<file path="src/rtl/scoreboard_pkg.sv">
// Shared scoreboard types: BCD digit, 7-segment pattern {g,f,e,d,c,b,a}, segment
// constants and default sizing for the score counter.
package scoreboard_pkg;

    typedef logic [3:0] bcd_t;
    typedef logic [6:0] seg_t;

    localparam seg_t SEG_0     = 7'b0111111;
    localparam seg_t SEG_1     = 7'b0000110;
    localparam seg_t SEG_2     = 7'b1011011;
    localparam seg_t SEG_3     = 7'b1001111;
    localparam seg_t SEG_4     = 7'b1100110;
    localparam seg_t SEG_5     = 7'b1101101;
    localparam seg_t SEG_6     = 7'b1111101;
    localparam seg_t SEG_7     = 7'b0000111;
    localparam seg_t SEG_8     = 7'b1111111;
    localparam seg_t SEG_9     = 7'b1101111;
    localparam seg_t SEG_BLANK = 7'b0000000;

    localparam int unsigned DEFAULT_MAX_SCORE      = 99;
    localparam int unsigned DEFAULT_REFRESH_CYCLES = 1000;

endpackage

</file>
<file path="src/rtl/score_counter_if.sv">
// Request/score/display bundle between the pushbutton processor, score_counter and the
// display driver. The slave modport is the score_counter side.
interface score_counter_if;
    import scoreboard_pkg::*;

    logic count_up;
    logic count_down;
    bcd_t score_tens_o;
    bcd_t score_ones_o;
    seg_t seg_o;
    logic digit_sel_o;
    logic changed_o;

    modport master (
        output count_up,
        output count_down,
        input  score_tens_o,
        input  score_ones_o,
        input  seg_o,
        input  digit_sel_o,
        input  changed_o
    );

    modport slave (
        input  count_up,
        input  count_down,
        output score_tens_o,
        output score_ones_o,
        output seg_o,
        output digit_sel_o,
        output changed_o
    );

endinterface

</file>
<file path="src/rtl/bcd_to_7seg.sv">
// Combinational BCD to 7-segment decoder; codes above 9 show a blank digit.
module bcd_to_7seg
    import scoreboard_pkg::*;
(
    input  bcd_t bcd,
    output seg_t seg
);

    always_comb begin
        seg = SEG_BLANK;
        case (bcd)
            4'd0:    seg = SEG_0;
            4'd1:    seg = SEG_1;
            4'd2:    seg = SEG_2;
            4'd3:    seg = SEG_3;
            4'd4:    seg = SEG_4;
            4'd5:    seg = SEG_5;
            4'd6:    seg = SEG_6;
            4'd7:    seg = SEG_7;
            4'd8:    seg = SEG_8;
            4'd9:    seg = SEG_9;
            default: seg = SEG_BLANK;
        endcase
    end

endmodule

</file>
<file path="src/rtl/score_counter.sv">
// Two-digit BCD score counter with edge-detected up/down requests and a multiplexed
// 7-segment output. Define SCORE_WRAP_EN to wrap at the bounds instead of saturating.
module score_counter
    import scoreboard_pkg::*;
#(
    parameter int unsigned MAX_SCORE      = DEFAULT_MAX_SCORE,
    parameter int unsigned REFRESH_CYCLES = DEFAULT_REFRESH_CYCLES
) (
    input logic            clk_1mhz,
    input logic            rst_n,
    score_counter_if.slave sc
);

    localparam int unsigned CntW = (REFRESH_CYCLES > 1) ? $clog2(REFRESH_CYCLES) : 1;
    localparam logic [CntW-1:0] CntLast = CntW'(REFRESH_CYCLES - 1);
    localparam bcd_t MaxTens = bcd_t'(MAX_SCORE / 10);
    localparam bcd_t MaxOnes = bcd_t'(MAX_SCORE % 10);

    logic            up_prev_q, down_prev_q;
    logic            up_evt, down_evt;
    bcd_t            tens_q, tens_d;
    bcd_t            ones_q, ones_d;
    logic            changed_q, changed_d;
    logic [CntW-1:0] cnt_q, cnt_d;
    logic            sel_q, sel_d;
    seg_t            seg_q, seg_d;
    bcd_t            digit_next;
    seg_t            seg_dec;
    logic            at_max, at_zero;

    // State registers
    always_ff @(posedge clk_1mhz or negedge rst_n) begin
        if (!rst_n) begin
            up_prev_q   <= 1'b0;
            down_prev_q <= 1'b0;
            tens_q      <= '0;
            ones_q      <= '0;
            changed_q   <= 1'b0;
            cnt_q       <= '0;
            sel_q       <= 1'b0;
            seg_q       <= SEG_0;
        end else begin
            up_prev_q   <= sc.count_up;
            down_prev_q <= sc.count_down;
            tens_q      <= tens_d;
            ones_q      <= ones_d;
            changed_q   <= changed_d;
            cnt_q       <= cnt_d;
            sel_q       <= sel_d;
            seg_q       <= seg_d;
        end
    end

    assign up_evt   = sc.count_up & ~up_prev_q;
    assign down_evt = sc.count_down & ~down_prev_q;
    assign at_max   = (tens_q == MaxTens) && (ones_q == MaxOnes);
    assign at_zero  = (tens_q == 4'd0) && (ones_q == 4'd0);

    // Next score: simultaneous up and down events cancel out
    always_comb begin
        tens_d    = tens_q;
        ones_d    = ones_q;
        changed_d = 1'b0;
        if (up_evt && !down_evt) begin
            if (at_max) begin
`ifdef SCORE_WRAP_EN
                tens_d    = 4'd0;
                ones_d    = 4'd0;
                changed_d = 1'b1;
`endif
            end else begin
                changed_d = 1'b1;
                if (ones_q == 4'd9) begin
                    ones_d = 4'd0;
                    tens_d = tens_q + 4'd1;
                end else begin
                    ones_d = ones_q + 4'd1;
                end
            end
        end else if (down_evt && !up_evt) begin
            if (at_zero) begin
`ifdef SCORE_WRAP_EN
                tens_d    = MaxTens;
                ones_d    = MaxOnes;
                changed_d = 1'b1;
`endif
            end else begin
                changed_d = 1'b1;
                if (ones_q == 4'd0) begin
                    ones_d = 4'd9;
                    tens_d = tens_q - 4'd1;
                end else begin
                    ones_d = ones_q - 4'd1;
                end
            end
        end
    end

    // Refresh counter and digit select; segments decode next-state values so that
    // select and segments always move on the same edge.
    always_comb begin
        cnt_d      = (cnt_q == CntLast) ? '0 : cnt_q + CntW'(1);
        sel_d      = (cnt_q == CntLast) ? ~sel_q : sel_q;
        digit_next = sel_d ? tens_d : ones_d;
        seg_d      = (sel_d && (tens_d == 4'd0)) ? SEG_BLANK : seg_dec;
    end

    bcd_to_7seg u_dec (
        .bcd (digit_next),
        .seg (seg_dec)
    );

    assign sc.score_tens_o = tens_q;
    assign sc.score_ones_o = ones_q;
    assign sc.seg_o        = seg_q;
    assign sc.digit_sel_o  = sel_q;
    assign sc.changed_o    = changed_q;

endmodule
</file>
<file path="src/flat_wrapper.sv">
// flat-port wrapper written by rule: the top's interface ports become plain ports
module score_counter_flat import scoreboard_pkg::*;
#(
    parameter int unsigned MAX_SCORE      = DEFAULT_MAX_SCORE,
    parameter int unsigned REFRESH_CYCLES = DEFAULT_REFRESH_CYCLES
)
  (clk_1mhz, rst_n, sc_count_up, sc_count_down, sc_score_tens_o, sc_score_ones_o, sc_seg_o, sc_digit_sel_o, sc_changed_o);
  score_counter_if sc_i ();
  input logic clk_1mhz;
  input logic rst_n;
  input wire logic [$bits(sc_i.count_up)-1:0] sc_count_up;
  input wire logic [$bits(sc_i.count_down)-1:0] sc_count_down;
  output wire logic [$bits(sc_i.score_tens_o)-1:0] sc_score_tens_o;
  output wire logic [$bits(sc_i.score_ones_o)-1:0] sc_score_ones_o;
  output wire logic [$bits(sc_i.seg_o)-1:0] sc_seg_o;
  output wire logic [$bits(sc_i.digit_sel_o)-1:0] sc_digit_sel_o;
  output wire logic [$bits(sc_i.changed_o)-1:0] sc_changed_o;
  assign sc_i.count_up = sc_count_up;
  assign sc_i.count_down = sc_count_down;
  assign sc_score_tens_o = sc_i.score_tens_o;
  assign sc_score_ones_o = sc_i.score_ones_o;
  assign sc_seg_o = sc_i.seg_o;
  assign sc_digit_sel_o = sc_i.digit_sel_o;
  assign sc_changed_o = sc_i.changed_o;
  score_counter #(.MAX_SCORE(MAX_SCORE), .REFRESH_CYCLES(REFRESH_CYCLES)) u_core (.clk_1mhz(clk_1mhz), .rst_n(rst_n), .sc(sc_i));
endmodule
</file>
<file path="config.mk">
export PLATFORM = asap7
export DESIGN_NAME = score_counter_flat
export DESIGN_NICKNAME = d
export VERILOG_FILES = /design/src/rtl/scoreboard_pkg.sv /design/src/rtl/score_counter_if.sv /design/src/rtl/bcd_to_7seg.sv /design/src/rtl/score_counter.sv /design/src/flat_wrapper.sv
export SDC_FILE = /design/constraint.sdc
export NUM_CORES = 1
export LEC_CHECK = 0
export BUFFER_PORTS_ARGS = -buffer_cell BUFx2_ASAP7_75t_R
export CORE_UTILIZATION = 60
export CORNER = BC
export CTS_CLUSTER_SIZE = 14
export DETAILED_ROUTE_END_ITERATION = 7
export PLACE_DENSITY_LB_ADDON = 0.2
export SYNTH_ARGS = -nofsm -noshare
export SYNTH_HDL_FRONTEND = slang
export SYNTH_SLANG_ARGS = --single-unit
</file>
<file path="constraint.sdc">
# times in ps, capacitances in fF
create_clock -name clk_1mhz -period 400 [get_ports clk_1mhz]
set_input_delay 60 -clock clk_1mhz [delete_from_list [all_inputs] [get_ports clk_1mhz]]
set_output_delay 60 -clock clk_1mhz [all_outputs]
set_load 2 [all_outputs]
</file>
# == Yosys cells after proc, flatten, opt, wreduce, memory -nomap -nowiden ==
# Memory sizes are Yosys's and may differ from the RTL's.
# Index checks and enable logic that the tools add are counted.
# op_classes
eq_ne,3
shifts,0
div_mod_pow,0
magnitude_cmp,0
n_bitwise,5
addsub,5
n_mux,20
n_reduce_logical,10
mul,0
# op_table
cell,n
4-bit 2-to-1 mux,13
4-bit zero test,3
10-bit by 1-bit adder with 10-bit output (second input constant),1
10-bit equality test (second input constant),1
10-bit 2-to-1 mux,1
4-bit by 1-bit adder with 4-bit output (second input constant),2
4-bit equality test (second input constant),2
4-bit by 1-bit subtractor with 4-bit output (second input constant),2
7-bit 2-to-1 mux,1
1-bit logical AND,5
1-bit 2-to-1 mux,5
1-bit inverter,3
1-bit bitwise AND,2
1-bit zero test,2
# totals
latchBits,0
elab_cells,52
ramBits,0
ff_bits,29
n_memories,1
romBits,112
out_inout_bits,17
# mem_list
memory,words,word_bits,rd,rd_clocked_by_memory_dff,wr,line,text
(no name shown),16,7,1,0,0,bcd_to_7seg.sv:11,case (bcd)

# == Depth between registers and ports, before layout ==
# Gate-level depths: netlist (run 1).
# depth
ltp_word,9
ltp_mapped,9

# == Cells and area by module ==
# From an unflattened synthesis (run 1), not the netlist that was laid out.
# unflattened
cells_unflattened,188
area_unflattened_um2,25.632
# by_module_without_submodules
module,area_per_inst_um2,seq_area_each_um2,instances,cells_each
score_counter,23.415,10.993,1,164
bcd_to_7seg,2.216,0.000,1,24

# == Least setup slack after synthesis (run 1) ==
# No wires, ideal clock.
# synth_timing
path_type,reg-to-reg
from,register u_core.cnt_q[0]
to,"register u_core.seg_q[3], in the netlist u_core.sc.seg_o[3]"
synth_period_minus_slack_ps,261.5
path_stages_with_launch,9
setup_time_ps,14.8
required_ps,385.2
arrival_ps,246.7
setup_slack_ps,138.5
n_path_buf,0
path_cell_list,DFFASRHQNx1 OR3x1 OR5x1 OA21x2 OA221x2 AOI21x1 OR2x2 AND2x2 OA211x2
# synth_via
elab_chain_cells,5
# synth_rtl
element,line,text
start: declaration,score_counter.sv:24,"logic [CntW-1:0] cnt_q, cnt_d;"
start signal: assignment,score_counter.sv:48,cnt_q <= cnt_d;
10-bit equality test (*),score_counter.sv:103,sel_d = (cnt_q == CntLast) ? ~sel_q : sel_q;
1-bit 2-to-1 mux (*),score_counter.sv:103,
4-bit 2-to-1 mux,score_counter.sv:104,digit_next = sel_d ? tens_d : ones_d;
memory read 16 x 7 bit,-,
7-bit 2-to-1 mux (*),score_counter.sv:105,seg_d = (sel_d && (tens_d == 4'd0)) ? SEG_BLANK : seg_dec;
net u_core.seg_d[3],score_counter.sv:26,"seg_t seg_q, seg_d;"
end signal: assignment,score_counter.sv:50,seg_q <= seg_d;
end: declaration,score_counter.sv:26,
# The timed path passes the listed nets; every way through them passes the cells marked *.

# == Worst setup path after layout (run 1) ==
# layout_timing
from,"register u_core.ones_q[0], in the netlist u_core.sc.score_ones_o[0]"
to,"register u_core.seg_q[1], in the netlist u_core.sc.seg_o[1]"
# layout_via
elab_chain_cells,8
# layout_rtl
element,line,text
start: declaration,score_counter.sv:22,"bcd_t ones_q, ones_d;"
start signal: assignment,score_counter.sv:46,ones_q <= ones_d;
4-bit by 1-bit subtractor with 4-bit output / 4-bit zero test (equally long branches),"score_counter.sv:93, score_counter.sv:57, score_counter.sv:89",
4-bit 2-to-1 mux / 1-bit logical AND (equally long branches),"score_counter.sv:89, score_counter.sv:57",
4-bit 2-to-1 mux,score_counter.sv:81,if (at_zero) begin
4-bit 2-to-1 mux,score_counter.sv:80,end else if (down_evt && !up_evt) begin
4-bit 2-to-1 mux (*),score_counter.sv:64,if (up_evt && !down_evt) begin
net u_core.ones_d[1],score_counter.sv:22,
4-bit 2-to-1 mux (*),score_counter.sv:104,
memory read 16 x 7 bit (*),-,
7-bit 2-to-1 mux (*),score_counter.sv:105,
net u_core.seg_d[1],score_counter.sv:26,
# Marked as above.

==> flow_summary.toml, run 1 <==
[synthesis]
synth_compound_area_share_pct = 24.4
synthXorXnorAreaFrac_pct = 2.82
synth-simple-area-share_pct = 27.9
ys_warn_count = 1
syn_area_per_cell_sq_um = 0.143
synth_cell_types = 39
synth.cell_area_sq_um = 28.5
synth_seq_area_share_pct = 38.6
async_reset_ff_share_pct = 100
synth_comb_area_leader = "simple AND/OR/NAND/NOR gates"
synth_seq_cells = 29
syn-instance-count = 199
synth_ff_type = "DFFASRHQNx1"
synth_fa_ha_area_share_pct = 0

[setup_path]
crit_top_cell = "OA21x2"
crit_required_ps = 425
crit_slowest_cell = "DFFASRHQNx1"
critPathLaunchType = "flip-flop"
cp_cell_sequence = "INVx1 > OR3x1 > OA211x2 > AO21x2 > OAI21x1 > AND3x1 > OA21x2 > OA21x2"
endpoint_kind = "flip-flop"
path_max_fanout = 12
cp.arrival_ps = 308
critPathTopFamily = "compound AO/OA/AOI/OAI gates"
crit_type = "flip-flop to flip-flop"
max_stage_delay_ps = 72
worst-path-buf-inv = 1

[drt]
wl_m4_um = 41
viasPerCell = 6.78
drc = 0
wl_m3_um = 242
m2_length_um = 178
antenna_left = 0
wl_um = 473
drt_iter0_drc = 47
via_count = 2026
wl_per_cell_um = 1.58
firstDrtPassIters = 4

[global_route]
grt_pass1_vias = 1800
grt_pass1_wl_um = 790
grt_usage_pct = 7.87
globalRouteOverflowTotal = 0
grt_max_degree = 30

[layout]
drive_above_1_share_pct = 33.3
n_fill_cell = 256
multi_input_area_sq_um = 15.7
area_delta_synth_final_pct = 14.7
diodes = 0
seq_area_sq_um = 11.0
fin_nets = 252

[cts]
clockRootBuffer = "BUFx2"
cts_setup_buffers = 0
hold_buffers = 0
cts_tree = "done"
post_cts_resized = 0
clkTransAtPathRegs_ps = 20
clock_path_buffers = 2
cts_made_buffers = 5
insertion_delay_ps = 36
h-tree-depth = 2
cts_sinks = 29

[timing]
final_max_slew_viol_count = 0
whs_ps = 22.2
fmax_mhz = 3530
finalCritPeriodShare_pct = 70.9
relSlewSlack_pct = 66.4
grt_setup_unrepaired = "no"
skew_ps = 2.57
setup_viol = 0
post-route-min-period_ps = 283
worst_slew_pin_slew_ps = 107
final_hold_viol_count = 0
finalSetupTns_ps = 0

[die]
die_w_um = 8.89
top_level_ports = 21
num_rows = 25
coreArea_sq_um = 46.3
die-area_sq_um = 79.0
start_util_pct = 61.5
die_y_um = 8.89

[place]
dp_hpwl_um = 354
gp_congestion = 0.515
portBuffers = 20

[status]
status = "completed"

[power]
cellPowerDensity_mw_per_mm2 = 16400
leakage_uw = 0.0156
vdd.ir_drop.worst_mv = 2.77

[min_path]
hp-class = "input port to flip-flop"

[flow_run]
cap_violations = 0
worst reg2reg max path: stages, from the launching register on:
cell         delay (ps)
DFFASRHQNx1          72
INVx1                30
OR3x1                27
OA211x2              26
AO21x2               20
OAI21x1              32
AND3x1               31
OA21x2               18
OA21x2               15
kinds of logic (layout without fill, tap and decap cells):
kind of cell | count (synthesis) | count (layout)
simple gates | 80 | 80
compound gates | 53 | 53
flops | 29 | 29
buf+inv | 31 | 53
xor+xnor | 5 | 5
other cells | 1 | 29
through the flow:
stage	instance area, sq um	power [uW]	worst slack, ps	util (%)	cells
6_report	32.7	537	117	70.6	299
5_1_grt	32.7	555	109	70.6	299
4_1_cts	32.7	538	119	70.6	299
3_5_place_dp	32.0	467	115	69.1	291
3_3_place_gp	32.0	467	117	69.1	291
2_1_floorplan	29.7	427	139	-	227
per-layer routing:
metal	vias to the layer above	part of all wire [%]	global-route usage (%)
M3	108	51	15.6
M1	778	-	-
M2	1119	38	17.8
M5	0	2.3	2.49
M7	-	0	0
M4	21	8.7	2.43
M6	0	0	0
state kept, by name, indices dropped and copies added, names as in the netlist:
register                count
u_core.sc.score_ones_o      4
u_core.sc.changed_o         1
u_core.sc.score_tens_o      4
u_core.down_prev_q          1
u_core.sc.digit_sel_o       1
u_core.cnt_q               10
u_core.up_prev_q            1
u_core.sc.seg_o             7
where the power goes:
part / leakage (uW) / switching [uW] / total (uW) / internal [uW]
registers: 0.00335 / 44.1 / 180 / 135
clock network: 0.000462 / 38.8 / 71.3 / 32.4
logic: 0.0118 / 149 / 286 / 137
total: 0.0156 / 232 / 537 / 305
final timing paths:
kind                                                           from                      endpoint  slack (ps)  depth (start not counted)
worst max-delay path            u_core.sc.score_ones_o[0]$_DFF_PN0_  u_core.sc.seg_o[1]$_DFF_PN1_         117                          8
worst min-delay path                                  sc_count_down  u_core.down_prev_q$_DFF_PN0_          22                          1
worst max register to register  u_core.sc.score_ones_o[0]$_DFF_PN0_  u_core.sc.seg_o[1]$_DFF_PN1_         117                          8
worst min register to register            u_core.cnt_q[0]$_DFF_PN0_     u_core.cnt_q[0]$_DFF_PN0_          43                          0
max in group asynchronous                                     rst_n  u_core.sc.seg_o[3]$_DFF_PN1_         314                          1
min in group asynchronous                                     rst_n     u_core.cnt_q[2]$_DFF_PN0_          33                          1
cell usage after synthesis (3+ instances only):
library cell / count / area [sq um]
AND4x1: 7 / 0.714
AO21x1: 9 / 0.787
AO211x2: 3 / 0.700
AOI21x1: 5 / 0.583
OA21x2: 11 / 1.12
OR5x1: 6 / 0.700
XNOR2x2: 3 / 0.481
NOR2x1: 8 / 0.700
OAI21x1: 6 / 0.700
AND2x2: 17 / 1.49
AND3x1: 9 / 0.787
DFFASRHQNx1: 29 / 11.0
INVx1: 23 / 1.01
OR3x1: 9 / 0.787
OR2x2: 3 / 0.262
AO221x1: 4 / 0.583
OA211x2: 4 / 0.467
NAND2x1: 12 / 1.05
OA31x2: 3 / 0.656
placed cells by master (no fill, tap or decap), types with 3 or more instances in the layout:
master	netlist	final
DFFASRHQNx1	29	29
TIEHIx1	1	29
BUFx2	1	26
INVx1	23	23
AND2x2	17	17
NAND2x1	12	12
OA21x2	11	11
AO21x1	9	9
AND3x1	9	9
OR3x1	9	9
NOR2x1	8	8
AND4x1	7	7
OR5x1	6	6
OAI21x1	6	6
AOI21x1	5	5
AO221x1	4	4
OA211x2	4	4
OR2x2	3	3
OA31x2	3	3
AO211x2	3	3
XNOR2x2	3	3
final cells by class:
| cell class | count | area share (%) |
|---|---|---|
| clock inverters | 1 | 0.223 |
| clock buffers | 7 | 1.87 |
| repair buffers | 20 | 4.46 |
| well taps | 50 | 4.46 |
| multi-input cells | 138 | 48.0 |
| tie cells | 29 | 3.88 |
| inverters | 25 | 3.44 |
| flip-flops and latches | 29 | 33.6 |
Note: power is estimated with default switching activity, not from simulation.
==> run 2: changes to the inputs <==
--- a/config.mk
+++ b/config.mk
@@ -6,7 +6,7 @@
 export NUM_CORES = 1
 export LEC_CHECK = 0
 export BUFFER_PORTS_ARGS = -buffer_cell BUFx2_ASAP7_75t_R
-export CORE_UTILIZATION = 60
+export CORE_UTILIZATION = 59
 export CORNER = BC
 export CTS_CLUSTER_SIZE = 14
 export DETAILED_ROUTE_END_ITERATION = 7
==> constraint.sdc (replaced) <==
# times in ps, capacitances in fF
create_clock -name clk_1mhz -period 290 [get_ports clk_1mhz]
set_input_delay 43.5 -clock clk_1mhz [delete_from_list [all_inputs] [get_ports clk_1mhz]]
set_output_delay 43.5 -clock clk_1mhz [all_outputs]
set_load 2 [all_outputs]
==> run 2 against run 1 <==
Sequential cell count unchanged; combinational power up 49%; via count up 2.2%; largest power group unchanged; sequential share of layout area down 0.75 points.
==> flow_summary.toml, run 2 (synthesis results as in run 1) <==
[setup_path]
path_max_fanout = 10
max_stage_delay_ps = 67
endpoint_kind = "flip-flop"
worst-path-buf-inv = 0
critPathLaunchType = "flip-flop"
crit_type = "flip-flop to flip-flop"
crit_slowest_cell = "DFFASRHQNx1"
reg2reg_slack_ps = 16
ff2ff_path_depth = 8
crit_required_ps = 322
critPathTopFamily = "compound AO/OA/AOI/OAI gates"
r2r_end = "u_core.sc.seg_o[6]$_DFF_PN0_"
cp.arrival_ps = 306
cp_cell_sequence = "AND4x1 > AND3x4 > AO221x1 > AO211x2 > OAI21x1 > AO21x1 > AO21x1 > OA211x2"
crit_top_cell = "AO21x1"
worstReg2RegStart = "u_core.sc.score_ones_o[0]$_DFF_PN0_"

[layout]
fin_nets = 258
regMostFlops = "u_core.cnt_q"
area_delta_synth_final_pct = 17.4
drive_above_1_share_pct = 34.9
largest_reg_flops = 10
final_cell_mix = "DFFASRHQNx1 (29), TIEHIx1 (29), BUFx2 (26)"
final_area_sq_um = 33.4
diodes = 0

[drt]
m2_length_um = 189
wl_m3_um = 261
firstDrtPassIters = 3
wl_um = 507
viasPerCell = 6.79
drt_iter0_drc = 38
wl_m4_um = 43
wl_per_cell_um = 1.66
drc = 0
antenna_left = 0
via_count = 2070

[place]
portBuffers = 20
placed_area_sq_um = 32.5
gp_congestion = 0.514
dp_hpwl_um = 388

[cts]
hold_buffers = 0
insertion_delay_ps = 37
h-tree-depth = 2
cts_tree = "done"
cts_sinks = 29
clock_path_buffers = 2
post_cts_resized = 0
clkTransAtPathRegs_ps = 23
cts_setup_buffers = 0
clockRootBuffer = "BUFx2"
cts_made_buffers = 5

[timing]
grt_setup_unrepaired = "no"
fmax_mhz = 3650
finalSetupTns_ps = 0
finalCritPeriodShare_pct = 94.5
worst_slew_pin_slew_ps = 99.7
relSlewSlack_pct = 68.8
post-route-min-period_ps = 274
setup_viol = 0
final_hold_viol_count = 0
final_max_slew_viol_count = 0
skew_ps = 3.61

[power]
total_power_uw = 785
cellPowerDensity_mw_per_mm2 = 23500
vdd.ir_drop.worst_mv = 4.91
leakage_uw = 0.0165

[die]
coreArea_sq_um = 46.7
num_rows = 25
top_level_ports = 21
start_util_pct = 61.0
die_y_um = 8.95
die_w_um = 8.95
die-area_sq_um = 80.0

[global_route]
grt_usage_pct = 8.42
grt_max_degree = 30
grt_pass1_wl_um = 856
globalRouteOverflowTotal = 0
grt_pass1_vias = 1908

[min_path]
hp-class = "input port to flip-flop"
min_to = "u_core.up_prev_q$_DFF_PN0_"
hold_start = "sc_count_up"
holdPathStages = 1

[status]
status = "completed"

[flow_run]
cap_violations = 0
==> run 2: per-stage QoR <==
stage / setup WS (ps) / hold WS [ps] / instances / utilization [%]
detailed placement: 19.3 / 46.6 / 297 / 69.7
finish: 15.9 / 4.97 / 305 / 71.6
global route: 8.79 / 3.74 / 305 / 71.6
floorplan: 28.5 / 17.7 / 227 / -
global placement: 19.2 / 45.9 / 297 / 69.7
CTS: 16.7 / 5.20 / 305 / 71.6
==> run 2: worst reg2reg max path, delay by kind of cell (launching register included) <==
| kind | cells | stage delay (ps) |
|---|---|---|
| AO/OA/AOI/OAI | 6 | 143 |
| flip-flops | 1 | 67 |
| AND/OR/NAND/NOR | 2 | 60 |
==> run 2: routing by layer <==
layer	share of wire [%]	vias to the layer above	track usage [%]
M5	2.6	0	2.25
M7	0	-	0
M3	51	117	17.8
M6	0	0	0
M4	8.5	19	2.41
M2	37	1144	18.4
M1	-	790	-
==> run 2: report_power, final <==
| part | internal [uW] | switching (uW) |
|---|---|---|
| clock network | 73.8 | 53.4 |
| logic | 199 | 226 |
| registers | 187 | 45.1 |
| total | 460 | 325 |
==> run 2: worst max-delay path by stage <==
| stage | start | endpoint | cells past startpoint |
|---|---|---|---|
| finish | u_core.sc.score_ones_o[0]$_DFF_PN0_ | u_core.sc.seg_o[6]$_DFF_PN0_ | 8 |
| global route | u_core.cnt_q[2]$_DFF_PN0_ | u_core.sc.seg_o[3]$_DFF_PN1_ | 8 |
| CTS | u_core.cnt_q[2]$_DFF_PN0_ | u_core.sc.seg_o[3]$_DFF_PN1_ | 8 |
| detailed placement | sc_count_down | u_core.sc.seg_o[3]$_DFF_PN1_ | 9 |
| global placement | sc_count_down | u_core.sc.seg_o[3]$_DFF_PN1_ | 9 |
| floorplan | u_core.cnt_q[0]$_DFF_PN0_ | u_core.sc.seg_o[3]$_DFF_PN1_ | 8 |
==> run 2: area by class of cell <==
| cell class | count | area [sq um] |
|---|---|---|
| tie cells | 29 | 1.27 |
| clock buffers | 8 | 0.904 |
| fillers | 243 | 13.2 |
| well taps | 50 | 1.46 |
| inverters | 25 | 1.12 |
| repair buffers | 26 | 1.98 |
| multi-input cells | 138 | 15.7 |
| flip-flops and latches | 29 | 11.0 |
==> run 3: changes to the inputs <==
==> constraint.sdc (replaced) <==
# times in ps, capacitances in fF
create_clock -name clk_1mhz -period 275 [get_ports clk_1mhz]
set_input_delay 41.25 -clock clk_1mhz [delete_from_list [all_inputs] [get_ports clk_1mhz]]
set_output_delay 41.25 -clock clk_1mhz [all_outputs]
set_load 2 [all_outputs]
==> run 3 against run 2 <==
Count of clock-buffer cells in the layout is 1 lower; non-clock buffer count grew 3; clock power is 24% lower; sequential cell count stayed put; setup slack lost 10 ps; critical path depth unchanged; fmax up 1.8%; sequential share of layout area hardly changed; global-route usage fell by 0.31 points; wire length is 2.0% lower; highest routed layer unchanged.
==> flow_summary.toml, run 3 (synthesis results as in run 1) <==
[timing]
post-route-min-period_ps = 269
finalSetupTns_ps = 0
skew_ps = 2.61
fin_ws_ps = 5.82
worst_slew_pin_slew_ps = 105
setup_viol = 0
grt_setup_unrepaired = "no"
finalCritPeriodShare_pct = 97.9
fmax_mhz = 3710
final_hold_viol_count = 0
relSlewSlack_pct = 67.1
final_max_slew_viol_count = 0

[power]
power.switching_uw = 342
clkPwrFrac_pct = 12.1
p_int_uw = 461
p_comb_share_pct = 57.7
cellPowerDensity_mw_per_mm2 = 24000
vdd.ir_drop.worst_mv = 5.22
leakage_uw = 0.0164
p_sw_share_pct = 42.5
seq_power_share_pct = 30.2

[place]
dp_slack_ps = 10.0
dp_hpwl_um = 383
portBuffers = 20
gp_congestion = 0.524

[cts]
cts_tree = "done"
hold_buffers = 0
clockRootBuffer = "BUFx2"
cts_setup_buffers = 0
clkTransAtPathRegs_ps = 19
clock_path_buffers = 2
cts_made_buffers = 5
cts_sinks = 29
insertion_delay_ps = 36
post_cts_resized = 0
h-tree-depth = 2

[setup_path]
endpoint_kind = "flip-flop"
cp.arrival_ps = 292
cp.depth = 8
critPathLaunchType = "flip-flop"
path_max_fanout = 10
worst-path-buf-inv = 1
critPathTopFamily = "compound AO/OA/AOI/OAI gates"
crit_type = "flip-flop to flip-flop"
cp_cell_sequence = "AND4x1 > AND3x4 > AO221x1 > AO211x2 > OAI21x1 > INVx1 > AO21x1 > AND3x1"
crit_slowest_cell = "DFFASRHQNx1"
max_stage_delay_ps = 64
crit_required_ps = 298
ff2ff_path_depth = 8

[flow_run]
cap_violations = 0

[global_route]
grt_max_degree = 30
grt_usage_pct = 8.10
grt_pass1_vias = 1806
globalRouteOverflowTotal = 0
grt_pass1_wl_um = 833

[drt]
drt_iter0_drc = 61
drc = 0
via_count = 2055
antenna_left = 0
wl_per_cell_um = 1.62
firstDrtPassIters = 3
wl_um = 497
viasPerCell = 6.69

[die]
die-area_sq_um = 80.0
start_util_pct = 61.0
die_y_um = 8.95
num_rows = 25
top_level_ports = 21
coreArea_sq_um = 46.7
die_w_um = 8.95

[layout]
fin_nets = 261
final_cell_mix = "DFFASRHQNx1 (29), TIEHIx1 (29), BUFx2 (26)"
largest_reg_flops = 10
regMostFlops = "u_core.cnt_q"
drive_above_1_share_pct = 35.4
area_delta_synth_final_pct = 17.3
diodes = 0

[min_path]
holdPathStages = 1
hp-class = "input port to flip-flop"

[status]
status = "completed"
[run 3: changes by cell type in the layout (fill, tap and decap cells not counted), sizes merged]
cell / before / now
BUF: 34 / 36
[run 3: per-layer routing]
layer  global-route usage (%)  wire [um]  vias to the layer above
M1                          -          -                      795
M2                       19.7        189                     1121
M3                       15.6        252                      120
M4                       2.20         42                       19
M5                       2.14         12                        0
M6                          0          0                        0
M7                          0          0                        -
[run 3: stage by stage]
step	utilization (%)	hold WS, ps	instance area [sq um]	power (uW)	cells
after floorplan	-	15.5	29.7	621	227
after global placement	70.3	44.6	32.8	706	300
after detailed placement	70.3	44.8	32.8	708	300
after CTS	71.6	4.27	33.4	803	307
after global routing	71.6	2.89	33.4	831	307
final	71.6	4.36	33.4	803	307
[run 3: path summary, 6_finish.rpt]
check / start / end / slack, ps
worst min-delay path: sc_count_down / u_core.down_prev_q$_DFF_PN0_ / 4
max in group asynchronous: rst_n / u_core.sc.seg_o[0]$_DFF_PN1_ / 206
min in group asynchronous: rst_n / u_core.cnt_q[2]$_DFF_PN0_ / 16
worst max register to register: u_core.sc.score_ones_o[3]$_DFF_PN0_ / u_core.sc.seg_o[5]$_DFF_PN1_ / 6
worst max-delay path: u_core.sc.score_ones_o[3]$_DFF_PN0_ / u_core.sc.seg_o[5]$_DFF_PN1_ / 6
worst min register to register: u_core.cnt_q[0]$_DFF_PN0_ / u_core.cnt_q[0]$_DFF_PN0_ / 47
[run 3: power by group through the flow]
stage / Sequential, uW / Clock (uW) / Combinational, uW
after global placement: 246 / 0 / 460
final: 242 / 97.0 / 463
after CTS: 242 / 97.9 / 463
after global routing: 245 / 103 / 483
after floorplan: 221 / 0 / 400
after detailed placement: 246 / 0 / 461
[run 3: cell type report]
class / count / area (sq um)
Fill cell: 267 / 13.3
Inverter: 25 / 1.12
Clock buffer: 7 / 0.612
Sequential cell: 29 / 11.0
Multi-Input combinational cell: 138 / 15.7
Tap cell: 50 / 1.46
Timing Repair Buffer: 29 / 2.25
Tie cell: 29 / 1.27
